<file path="src/rtl/cpu_mem_pkg.sv">
// Shared definitions for the data-memory access path: size encodings,
// access-unit FSM states and the alignment rule.
package cpu_mem_pkg;

    localparam logic [1:0] SZ_BYTE = 2'b00;
    localparam logic [1:0] SZ_HALF = 2'b01;
    localparam logic [1:0] SZ_WORD = 2'b10;

    typedef enum logic [1:0] {
        ST_IDLE  = 2'd0,
        ST_ISSUE = 2'd1,
        ST_WAIT  = 2'd2,
        ST_RESP  = 2'd3
    } state_t;

    // Size 2'b11 falls through to the word rule.
    function automatic logic is_misaligned(input logic [1:0] size, input logic [1:0] off);
        case (size)
            SZ_BYTE: return 1'b0;
            SZ_HALF: return off[0];
            SZ_WORD: return off != 2'b00;
            default: return off != 2'b00;
        endcase
    endfunction

endpackage

</file>
<file path="src/rtl/store_align.sv">
// Store lane steering: byte enables from size/offset and the store data
// replicated across every lane the access could land in.
module store_align
    import cpu_mem_pkg::*;
(
    input  logic [1:0]  i_size,
    input  logic [1:0]  i_off,
    input  logic [31:0] i_wdata,
    output logic [3:0]  o_be,
    output logic [31:0] o_wdata
);

    always_comb begin
        o_be    = 4'b1111;
        o_wdata = i_wdata;
        case (i_size)
            SZ_BYTE: begin
                o_be    = 4'b0001 << i_off;
                o_wdata = {4{i_wdata[7:0]}};
            end
            SZ_HALF: begin
                o_be    = 4'b0011 << i_off;
                o_wdata = {2{i_wdata[15:0]}};
            end
            default: ;
        endcase
    end

endmodule

</file>
<file path="src/rtl/dmem_access_unit.sv">
// Single-outstanding load/store stage in front of a fixed-latency synchronous
// data memory; traps misaligned accesses and right-aligns load data.
//
// state    | meaning
// ST_IDLE  | ready for a request
// ST_ISSUE | memory strobe cycle (mem_en high)
// ST_WAIT  | load latency countdown, sample read data at zero
// ST_RESP  | one-cycle response pulse
module dmem_access_unit
    import cpu_mem_pkg::*;
#(
    parameter int MEM_LATENCY = 1
) (
    input  logic        clk,
    input  logic        rst,
    input  logic        req_valid,
    output logic        req_ready,
    input  logic        req_we,
    input  logic [31:0] req_addr,
    input  logic [31:0] req_wdata,
    input  logic [1:0]  req_size,
    output logic        resp_valid,
    output logic [31:0] resp_rdata,
    output logic        resp_err,
    output logic        mem_en,
    output logic [3:0]  mem_we,
    output logic [31:0] mem_addr,
    output logic [31:0] mem_wdata,
    input  logic [31:0] mem_rdata
);

    localparam logic [2:0] LOAD_CNT = 3'(MEM_LATENCY - 1);

    state_t      r_state;
    logic [2:0]  r_cnt;
    logic        r_we;
    logic [1:0]  r_off;

    logic        w_misaligned;
    logic [3:0]  w_be;
    logic [31:0] w_wdata;

    assign w_misaligned = is_misaligned(req_size, req_addr[1:0]);
    assign req_ready    = (r_state == ST_IDLE);

    store_align u_store_align (
        .i_size  (req_size),
        .i_off   (req_addr[1:0]),
        .i_wdata (req_wdata),
        .o_be    (w_be),
        .o_wdata (w_wdata)
    );

    // Memory-side outputs are loaded on acceptance so they are registered
    // and valid for exactly the ISSUE cycle.
    always_ff @(posedge clk or posedge rst) begin
        if (rst) begin
            r_state    <= ST_IDLE;
            r_cnt      <= '0;
            r_we       <= 1'b0;
            r_off      <= '0;
            resp_valid <= 1'b0;
            resp_rdata <= '0;
            resp_err   <= 1'b0;
            mem_en     <= 1'b0;
            mem_we     <= '0;
            mem_addr   <= '0;
            mem_wdata  <= '0;
        end else begin
            resp_valid <= 1'b0;
            mem_en     <= 1'b0;
            mem_we     <= '0;
            case (r_state)
                ST_IDLE: begin
                    if (req_valid) begin
                        r_we  <= req_we;
                        r_off <= req_addr[1:0];
                        if (w_misaligned) begin
                            r_state    <= ST_RESP;
                            resp_valid <= 1'b1;
                            resp_err   <= 1'b1;
                            resp_rdata <= '0;
                        end else begin
                            r_state   <= ST_ISSUE;
                            mem_en    <= 1'b1;
                            mem_we    <= req_we ? w_be : 4'b0000;
                            mem_addr  <= {req_addr[31:2], 2'b00};
                            mem_wdata <= w_wdata;
                        end
                    end
                end
                ST_ISSUE: begin
                    if (r_we) begin
                        r_state    <= ST_RESP;
                        resp_valid <= 1'b1;
                        resp_err   <= 1'b0;
                        resp_rdata <= '0;
                    end else begin
                        r_state <= ST_WAIT;
                        r_cnt   <= LOAD_CNT;
                    end
                end
                ST_WAIT: begin
                    if (r_cnt == 3'd0) begin
                        r_state    <= ST_RESP;
                        resp_valid <= 1'b1;
                        resp_err   <= 1'b0;
                        resp_rdata <= mem_rdata >> {r_off, 3'b000};
                    end else begin
                        r_cnt <= r_cnt - 3'd1;
                    end
                end
                ST_RESP: r_state <= ST_IDLE;
                default: r_state <= ST_IDLE;
            endcase
        end
    end

endmodule

</file>
<file path="config.mk">
export PLATFORM = asap7
export DESIGN_NAME = dmem_access_unit
export DESIGN_NICKNAME = d
export VERILOG_FILES = /design/src/rtl/cpu_mem_pkg.sv /design/src/rtl/store_align.sv /design/src/rtl/dmem_access_unit.sv
export SDC_FILE = /design/constraint.sdc
export NUM_CORES = 1
export LEC_CHECK = 0
export BUFFER_PORTS_ARGS = -buffer_cell BUFx2_ASAP7_75t_R
export CAP_MARGIN = 20
export CORE_ASPECT_RATIO = 0.5
export CORE_UTILIZATION = 40
export CORNER = TC
export CTS_BUF_LIST = BUFx16f_ASAP7_75t_R
export CTS_CLUSTER_DIAMETER = 8
export DETAILED_ROUTE_END_ITERATION = 16
export PLACE_DENSITY = 0.63
export RECOVER_POWER = 50
export REMOVE_ABC_BUFFERS = 1
export SLEW_MARGIN = 20
export SYNTH_ARGS = -nofsm -noshare
export SYNTH_HDL_FRONTEND = slang
export SYNTH_HIERARCHICAL = 1
export SYNTH_MINIMUM_KEEP_SIZE = 0
export SYNTH_SLANG_ARGS = --single-unit
</file>
<file path="constraint.sdc">
# times in ps, capacitances in fF
create_clock -name clk -period 480 [get_ports clk]
set_input_delay 72 -clock clk [delete_from_list [all_inputs] [get_ports clk]]
set_output_delay 72 -clock clk [all_outputs]
set_load 0.5 [all_outputs]
</file>
==> results of run 1 <==
## power groups by stage
| stage | Sequential, mW | Combinational [mW] | Clock [mW] |
|---|---|---|---|
| after floorplan | 0.515 | 0.531 | 0 |
| after global placement | 0.499 | 0.768 | 0 |
| after detailed placement | 0.500 | 0.773 | 0 |
| after CTS | 0.495 | 0.777 | 0.241 |
| after global routing | 0.502 | 0.811 | 0.251 |
| final | 0.495 | 0.768 | 0.238 |
## synth_stat cells (4+ instances only)
master and count:
INVx1 131, DFFASRHQNx1 109, OA21x2 87, OR2x2 65, AO21x1 45, BUFx2 40, NAND2x1 32, AND2x2 29
AOI21x1 27, OR3x1 26, OA31x2 25, OA211x2 23, AND3x1 9, AND5x1 8, BUFx3 5, BUFx12f 4
## worst max-delay path by stage
stage	from	to	slack, ps	cells past startpoint
2_1_floorplan	r_state[0]	mem_addr[10]	-35	4
3_3_place_gp	req_size[0]	mem_addr[30]	134	6
3_5_place_dp	req_size[0]	mem_wdata[16]	132	6
4_1_cts	r_state[0]	mem_wdata[16]	133	5
5_1_grt	rst	mem_wdata[23]	72	3
6_report	rst	mem_wdata[31]	107	3
## routing by layer
layer,global-route usage [%],share of wire [%],up-vias
M1,-,-,2684
M6,0,0,0
M2,19.03,37,3946
M4,3.507,9.4,160
M3,17.26,47,467
M7,0,0,-
M5,3.625,6.3,0
## per-stage QoR
step           power, mW  setup WS (ps)  cell area, um2  TNS [ps]  hold WS [ps]
6_report           1.502          107.3           115.4         0         45.24
5_1_grt            1.564          72.15           115.4         0         41.60
4_1_cts            1.514          133.4           115.5         0         42.52
3_5_place_dp       1.274          132.1           112.3         0         61.85
3_3_place_gp       1.267          133.5           112.3         0         61.69
2_1_floorplan      1.047         -34.91           94.07     -2270         58.78
## final cells by class
| type | count | share of cell area, % |
|---|---|---|
| clock buffers | 9 | 2.501 |
| clock inverters | 6 | 0.3536 |
| inverters | 137 | 5.355 |
| multi-input cells | 394 | 36.13 |
| flip-flops and latches | 109 | 35.79 |
| well taps | 78 | 1.970 |
| tie cells | 111 | 4.206 |
| repair buffers | 214 | 13.69 |
## worst max-delay path: cells and delay by family
| family | cells | cell delay (ps) |
|---|---|---|
| buf+inv | 3 | 350 |
## cell families (layout without fill, tap and decap cells)
logic type | Yosys count | in the layout | share of synthesized area [%]
buf+inv | 190 | 366 | 11.82
flops | 109 | 109 | 43.84
compound gates | 220 | 220 | 27.64
other cells | 2 | 111 | 0.09281
simple gates | 174 | 174 | 16.61
## flip-flops by register name (all words and copies together), names as in the netlist
register    cells
mem_wdata      32
resp_rdata     32
mem_addr       30
mem_we          4
r_cnt           3
r_off           2
r_state         2
mem_en          1
r_we            1
resp_err        1
resp_valid      1
==> results.yml, run 1 <==
status:
  status: "finished with violations"
  failed_checks: "max-slew violations"
timing:
  setup_viol: 0
  worst_pin_slew_ps: 418.1
  rsz0062_at_grt: "no"
  hold_violations: 0
  period_needed_ps: 372.7
  max_freq_mhz: 2683
  slew_viol_final: 47
  skew_ps: 5.221
  slew_headroom_pct: -30.65
  finalCritPeriodShare_pct: 77.64
floorplan:
  die_h_um: 12.86
  io_pins: 206
  coreArea_um2: 228.0
  dieArea_um2: 304.8
  die_x_um: 23.71
  rows: 39
  start_util_pct: 41.34
layout:
  nets: 1078
  final_layout_size_suffix_gt1_share_pct: 47.86
  fillers: 1275
  n_antenna_cell: 0
  stdcell_count: 1058
  final_cell_mix: "204 x BUFx2, 132 x INVx1, 109 x DFFASRHQNx1, 109 x TIEHIx1, 87 x OA21x2"
  register_area_um2: 41.32
  final_util_pct: 50.63
  layout_commonest_cell: "BUFx2"
  multi_input_area_um2: 41.71
  area_growth_pct: 22.47
detailed_routing:
  vias: 7257
  route.m4.wl_um: 207
  ant_nets: 0
  wl_m2_um: 815
  drc: 0
  drt-total-wl_um: 2205
  wl_per_cell_um: 2.084
  drt_iter0_drc: 134
  vias_per_cell: 6.859
  dr.pass1.iters: 3
  wl_m3_um: 1043
yosys:
  ys_ff_latch: 109
  post_synth_num_cell_types: 33
  synth_warnings: 33
  syn_avg_cell_area_um2: 0.1356
  synth_ff_type: "DFFASRHQNx1"
  synth_top_cells_by_area: "DFFASRHQNx1 44%, OA21x2 9.4%, INVx1 6.1%"
  syn_area_um2: 94.26
  synth_area_leader_cell: "DFFASRHQNx1"
  post_synth_inst_count: 695
  synth-seq-area-share_pct: 43.84
  async_reset_ff_share_pct: 100.0
  synth_top_area_share_pct: 43.84
placed_design:
  dp_hpwl_um: 1579
  port_buffers: 203
  gp_congestion: 0.5440
  place_inst: 1043
setup_path:
  r2r_cells: 5
  crit_chain: "BUFx2 > INVx1 > BUFx2"
  critPathSlowestCell: "BUFx2"
  start_kind: "input port"
  end_kind: "async pin"
  crit_required_ps: 554
  crit_type: "input port to async pin"
  cp_max_fo: 64
  path_common_cell: "BUFx2"
  rrSetupSlack_ps: 123
  r2r_start: "r_state[0]"
  arrival_ps: 446
  rr_endpoint: "mem_addr[16]"
  slowest_delay_ps: 176
power_and_ir_drop:
  p_sw_uw: 538.6
  power_density_mw_per_mm2: 13010
  clockPowerShare_pct: 15.9
  power.internal_uw: 963.1
  leakage_nw: 83.54
  swShare_pct: 35.86
  power_frac_seq_pct: 33.0
  ir_drop_uv: 5727
  comb_power_share_pct: 51.2
grt:
  grt_start_max_net_pins: 65
  gr-total-overflow: 0
  track_usage_pct: 8.814
  first_global_vias: 6826
  grt_pass1_wl_um: 3396
cts:
  clock-root-buffer: "BUFx16f"
  clk_latency_ps: 51
  cts_setup_buffers: 0
  cts_resized: 0
  holdBufCountCts: 0
  cts-buffers-inserted: 9
  path_clk_slew_ps: 13
  cts_sinks: 109
  clock_path_buffers: 2
  htreeDepth: 3
  cts_tree: "built"
flow_run:
  maxCapViolCount: 0
hold_path:
  worstHoldPathType: "input port to flop"
  holdPathStages: 2
  hold_end: "mem_we[0]"
  hold_start: "req_we"
Note: power is estimated with default switching activity, not from simulation.
==> inputs of run 2 (changes only) <==
--- a/config.mk
+++ b/config.mk
@@ -13,7 +13,7 @@
 export CTS_BUF_LIST = BUFx16f_ASAP7_75t_R
 export CTS_CLUSTER_DIAMETER = 8
 export DETAILED_ROUTE_END_ITERATION = 16
-export PLACE_DENSITY = 0.63
+export PLACE_DENSITY = 0.65
 export RECOVER_POWER = 50
 export REMOVE_ABC_BUFFERS = 1
 export SLEW_MARGIN = 20
==> constraint.sdc (replaced) <==
# times in ps, capacitances in fF
create_clock -name clk -period 320 [get_ports clk]
set_input_delay 48 -clock clk [delete_from_list [all_inputs] [get_ports clk]]
set_output_delay 48 -clock clk [all_outputs]
set_load 0.5 [all_outputs]
==> run 2 against run 1 <==
Routed wire length shrank 0.91%. Via count down 1.4%. Final cell count grew 0.85%. Non-clock buffer count up 8. Critical endpoint is now resp_rdata[12]. Die area did not move. Core utilization increased by 0.56 points. Clock skew fell by 0.78 ps. Hold slack got worse by 26 ps. Sequential power up 50%. Highest routed layer unchanged. Critical path type is now flop to flop. Total power rose by 52%. The flow still finishes with violations (max-slew violations). Sequential share of layout area shrank 0.39 points.
==> results.yml, run 2 (same netlist as run 1, synthesis figures left out) <==
setup_path:
  crit_required_ps: 348
  worstSetupEndpoint: "resp_rdata[12]"
  rr_endpoint: "resp_rdata[12]"
  critPathSlowestCell: "DFFASRHQNx1"
  cp_num_cells: 6
  start_kind: "flop"
  cp_max_fo: 25
  r2r_cells: 6
  crit_chain: "NAND2x1 > INVx2 > AO31x2 > BUFx3 > OA31x2 > AOI21x1"
  rrSetupSlack_ps: 13
  crit_buf_inv: 2
  crit_type: "flop to flop"
  end_kind: "flop"
  cp-startpoint: "r_state[0]"
  r2r_start: "r_state[0]"
  arrival_ps: 336
  slowest_delay_ps: 93
  critical-path-top-delay-family: "flip-flops"
hold_path:
  worstHoldPathType: "input port to flop"
layout:
  layout_commonest_cell: "BUFx2"
  fillers: 1247
  n_antenna_cell: 0
  final_cell_mix: "205 x BUFx2, 131 x INVx1, 109 x DFFASRHQNx1, 109 x TIEHIx1, 87 x OA21x2"
  largest_registers: "mem_wdata x32, resp_rdata x32, mem_addr x30"
  area_growth_pct: 23.82
  nets: 1086
  final_layout_size_suffix_gt1_share_pct: 48.43
  stdcell_count: 1067
  final_util_pct: 51.19
detailed_routing:
  ant_nets: 0
  wl_per_cell_um: 2.048
  vias_per_cell: 6.703
  vias: 7152
  drt-total-wl_um: 2185
  drc: 0
  dr.pass1.iters: 4
  drt_iter0_drc: 91
placed_design:
  port_buffers: 203
  gp_congestion: 0.5239
  place_inst: 1051
  dp_hpwl_um: 1588
timing:
  tns_ps: 0
  finalCritPeriodShare_pct: 96.07
  setup_viol: 0
  period_needed_ps: 307.4
  worst_pin_slew_ps: 349.2
  slew_headroom_pct: -9.116
  rsz0062_at_grt: "no"
  hold_violations: 0
  skew_ps: 4.438
  max_freq_mhz: 3253
  slew_viol_final: 41
power_and_ir_drop:
  power_density_mw_per_mm2: 19590
  leakage_nw: 85.21
  ir_drop_uv: 11210
cts:
  path_clk_slew_ps: 16
  clk_latency_ps: 50
  cts_setup_buffers: 0
  holdBufCountCts: 0
  cts_resized: 0
  clock_path_buffers: 2
  cts_tree: "built"
  cts_sinks: 109
  htreeDepth: 3
  clock-root-buffer: "BUFx16f"
  cts-buffers-inserted: 9
floorplan:
  coreArea_um2: 228.0
  die_h_um: 12.86
  start_util_pct: 41.34
  io_pins: 206
  dieArea_um2: 304.8
  rows: 39
  die_x_um: 23.71
grt:
  grt_start_max_net_pins: 41
  track_usage_pct: 8.764
  gr-total-overflow: 0
  grt_pass1_wl_um: 3405
  first_global_vias: 6850
status:
  failed_checks: "max-slew violations"
  status: "finished with violations"
flow_run:
  maxCapViolCount: 0
## run 2: per-stage QoR
| stage | area [um2] | total power, mW | hold slack (ps) | worst slack (ps) |
|---|---|---|---|---|
| 2_1_floorplan | 94.07 | 1.570 | 49.63 | -194.9 |
| 4_1_cts | 116.9 | 2.304 | 17.67 | 18.57 |
| 3_3_place_gp | 113.2 | 1.917 | 63.21 | 21.26 |
| 6_report | 116.7 | 2.287 | 19.25 | 12.59 |
| 3_5_place_dp | 113.2 | 1.931 | 62.77 | 14.62 |
| 5_1_grt | 116.7 | 2.380 | 16.78 | 2.933 |
## run 2: report_power, final
| group | switching, mW | internal [mW] |
|---|---|---|
| Clock | 0.167 | 0.204 |
| Combinational | 0.574 | 0.599 |
| Sequential | 0.0808 | 0.662 |
## run 2: per-layer routing
layer | part of all wire (%) | wire (um) | GRT usage (%)
M7 | 0 | 0 | 0
M6 | 0 | 0 | 0
M5 | 6.3 | 138 | 3.299
M4 | 8.5 | 186 | 2.998
M3 | 48 | 1039 | 17.41
M2 | 38 | 821 | 19.37
## run 2: worst reg2reg max path, delay by kind of cell (launching register included)
family          cells  stage delay, ps
compound gates      3              85
buf+inv             2              65
flops               1              93
simple gates        1              43
## run 2: layout make-up
cell class                      instances  area, um2  share of cell area [%]
Sequential cell                       109      41.32                   35.40
Tap cell                               78      2.274                   1.949
Timing Repair Buffer                  222      16.66                   14.28
Clock buffer                            9      2.887                   2.473
Clock inverter                          7     0.8165                  0.6996
Inverter                              137      6.182                   5.297
Multi-Input combinational cell        394      41.71                   35.74
Tie cell                              111      4.855                   4.160
## run 2: worst min-delay path by stage
| stage | cells past startpoint | slack [ps] | endpoint | startpoint |
|---|---|---|---|---|
| after CTS | 2 | 18 | mem_we[0] | req_we |
| final | 2 | 19 | mem_we[0] | req_we |
| after detailed placement | 1 | 63 | resp_err | resp_err |
| after global routing | 2 | 17 | mem_we[0] | req_we |
| after global placement | 1 | 63 | resp_err | resp_err |
| after floorplan | 1 | 50 | mem_we[0] | req_we |
==> inputs of run 3 (changes only) <==
--- a/config.mk
+++ b/config.mk
@@ -8,9 +8,9 @@
 export BUFFER_PORTS_ARGS = -buffer_cell BUFx2_ASAP7_75t_R
 export CAP_MARGIN = 20
 export CORE_ASPECT_RATIO = 0.5
+export CORE_MARGIN = 1.2
 export CORE_UTILIZATION = 40
 export CORNER = TC
-export CTS_BUF_LIST = BUFx16f_ASAP7_75t_R
 export CTS_CLUSTER_DIAMETER = 8
 export DETAILED_ROUTE_END_ITERATION = 16
 export PLACE_DENSITY = 0.65
==> constraint.sdc (replaced) <==
# times in ps, capacitances in fF
create_clock -name clk -period 320 [get_ports clk]
set_input_delay 48 -clock clk [delete_from_list [all_inputs] [get_ports clk]]
set_output_delay 48 -clock clk [all_outputs]
set_load 10 [all_outputs]
==> run 3 against run 2 <==
Via count up 1.5%. Total power up 24%. Die area up 4.9%. Register-to-register slack about the same. Setup slack worse by 1.3 ps. Clock skew up 0.25 ps. Hold slack worse by 7.9 ps. Largest cell class unchanged. Non-clock buffer count up 1. Final area down 1.1%. The flow still finishes with violations (max-slew violations).
==> results.yml, run 3 (same netlist as run 1, synthesis figures left out) <==
cts:
  cts_sinks: 109
  clock-root-buffer: "BUFx8"
  clk_latency_ps: 58
  holdBufCountCts: 0
  clock_path_buffers: 2
  cts-buffers-inserted: 9
  cts_setup_buffers: 0
  path_clk_slew_ps: 21
  cts_tree: "built"
  cts_resized: 0
  htreeDepth: 3
power_and_ir_drop:
  leakage_nw: 82.96
  power_density_mw_per_mm2: 24630
  ir_drop_uv: 9793
layout:
  area_growth_pct: 22.44
  final_cell_mix: "208 x BUFx2, 131 x INVx1, 109 x DFFASRHQNx1, 109 x TIEHIx1, 87 x OA21x2"
  final_area_um2: 115.4
  largest_registers: "mem_wdata x32, resp_rdata x32, mem_addr x30"
  nets: 1087
  n_antenna_cell: 0
  layout_commonest_cell: "BUFx2"
  fillers: 1264
  final_layout_size_suffix_gt1_share_pct: 48.43
detailed_routing:
  wl_per_cell_um: 2.135
  vias_per_cell: 6.800
  route.m4.wl_um: 199
  dr.pass1.iters: 4
  ant_nets: 0
  wl_m3_um: 1080
  drt_iter0_drc: 197
  drt-total-wl_um: 2278
  vias: 7256
  drc: 0
  wl_m2_um: 833
status:
  failed_checks: "max-slew violations"
  status: "finished with violations"
grt:
  grt_use_m2_pct: 18.63
  first_global_vias: 6961
  gr-total-overflow: 0
  grt_pass1_wl_um: 3586
  grt_most_used_layer: "M2"
  grt_start_max_net_pins: 63
  track_usage_pct: 8.689
  grtUsagem4_pct: 3.471
  grt_use_m3_pct: 16.87
floorplan:
  start_util_pct: 41.34
  die_h_um: 13.26
  dieArea_um2: 319.6
  coreArea_um2: 228.0
  io_pins: 206
  rows: 39
  die_x_um: 24.11
timing:
  setup_viol: 0
  slew_headroom_pct: -19.56
  finalCritPeriodShare_pct: 96.47
  hold_ws_ps: 11.32
  hold_violations: 0
  worst_pin_slew_ps: 382.6
  slew_viol_final: 44
  max_freq_mhz: 3239
  skew_ps: 4.693
  rsz0062_at_grt: "no"
  period_needed_ps: 308.7
setup_path:
  crit_type: "flop to flop"
  critical-path-top-delay-family: "simple AND/OR/NAND/NOR gates"
  critPathSlowestCell: "DFFASRHQNx1"
  arrival_ps: 348
  crit_buf_inv: 1
  crit_required_ps: 359
  crit_chain: "NAND3x1 > OR3x1 > BUFx6f > OR2x2 > OA21x2"
  cp_max_fo: 62
  slowest_delay_ps: 87
  start_kind: "flop"
  end_kind: "flop"
placed_design:
  port_buffers: 203
  dp_hpwl_um: 1647
  gp_congestion: 0.5373
  place_area_um2: 113.2
hold_path:
  worstHoldPathType: "input port to flop"
flow_run:
  maxCapViolCount: 0
## run 3: changes by cell type in the layout (fill, tap and decap cells not counted)
cell	previous run	this run
BUFx16f	9	0
BUFx2	205	208
INVx6	1	0
BUFx6f	4	2
INVx3	2	0
INVx2	4	3
BUFx8	0	12
CKINVDCx5p33	1	0
BUFx3	13	15
INVx4	4	2
BUFx10	0	1
## run 3: through the flow
step | power [mW] | util [%] | cells | setup WS [ps] | TNS [ps]
floorplan | 2.212 | - | 751 | -194.9 | -18348
global placement | 2.574 | 49.63 | 1052 | 27.42 | 0
detailed placement | 2.584 | 49.63 | 1052 | 22.16 | 0
CTS | 2.862 | 50.70 | 1067 | 18.83 | 0
global route | 2.936 | 50.62 | 1067 | 2.110 | 0
finish | 2.843 | 50.62 | 1067 | 11.31 | 0
## run 3: area by class of cell
cell class,count,area (um2),share of cell area [%]
multi-input cells,394,41.71,36.14
clock buffers,15,2.449,2.122
tie cells,111,4.855,4.207
repair buffers,223,16.62,14.40
well taps,78,2.274,1.971
inverters,137,6.182,5.356
flip-flops and latches,109,41.32,35.80
## run 3: final timing paths
kind	startpoint	end	slack [ps]	depth (start not counted)
min in group asynchronous	rst	mem_addr[11]	84	2
min reg2reg	resp_err	resp_err	62	1
max	r_state[0]	mem_addr[21]	11	5
min	req_we	mem_we[0]	11	2
max reg2reg	r_state[0]	mem_addr[21]	11	5
max in group asynchronous	rst	mem_wdata[10]	36	3
## run 3: report_power, final
| group | switching (mW) | leakage [nW] | internal (mW) |
|---|---|---|---|
| registers | 0.0792 | 19.1 | 0.659 |
| clock network | 0.134 | 3.31 | 0.146 |
| logic | 1.21 | 60.5 | 0.609 |
| total | 1.43 | 83.0 | 1.41 |
## run 3: metal layers
layer / vias to the layer above / part of all wire (%)
M5: 0 / 7.2
M3: 479 / 47
M6: 0 / 0
M4: 181 / 8.7
M7: - / 0
M1: 2702 / -
M2: 3894 / 37
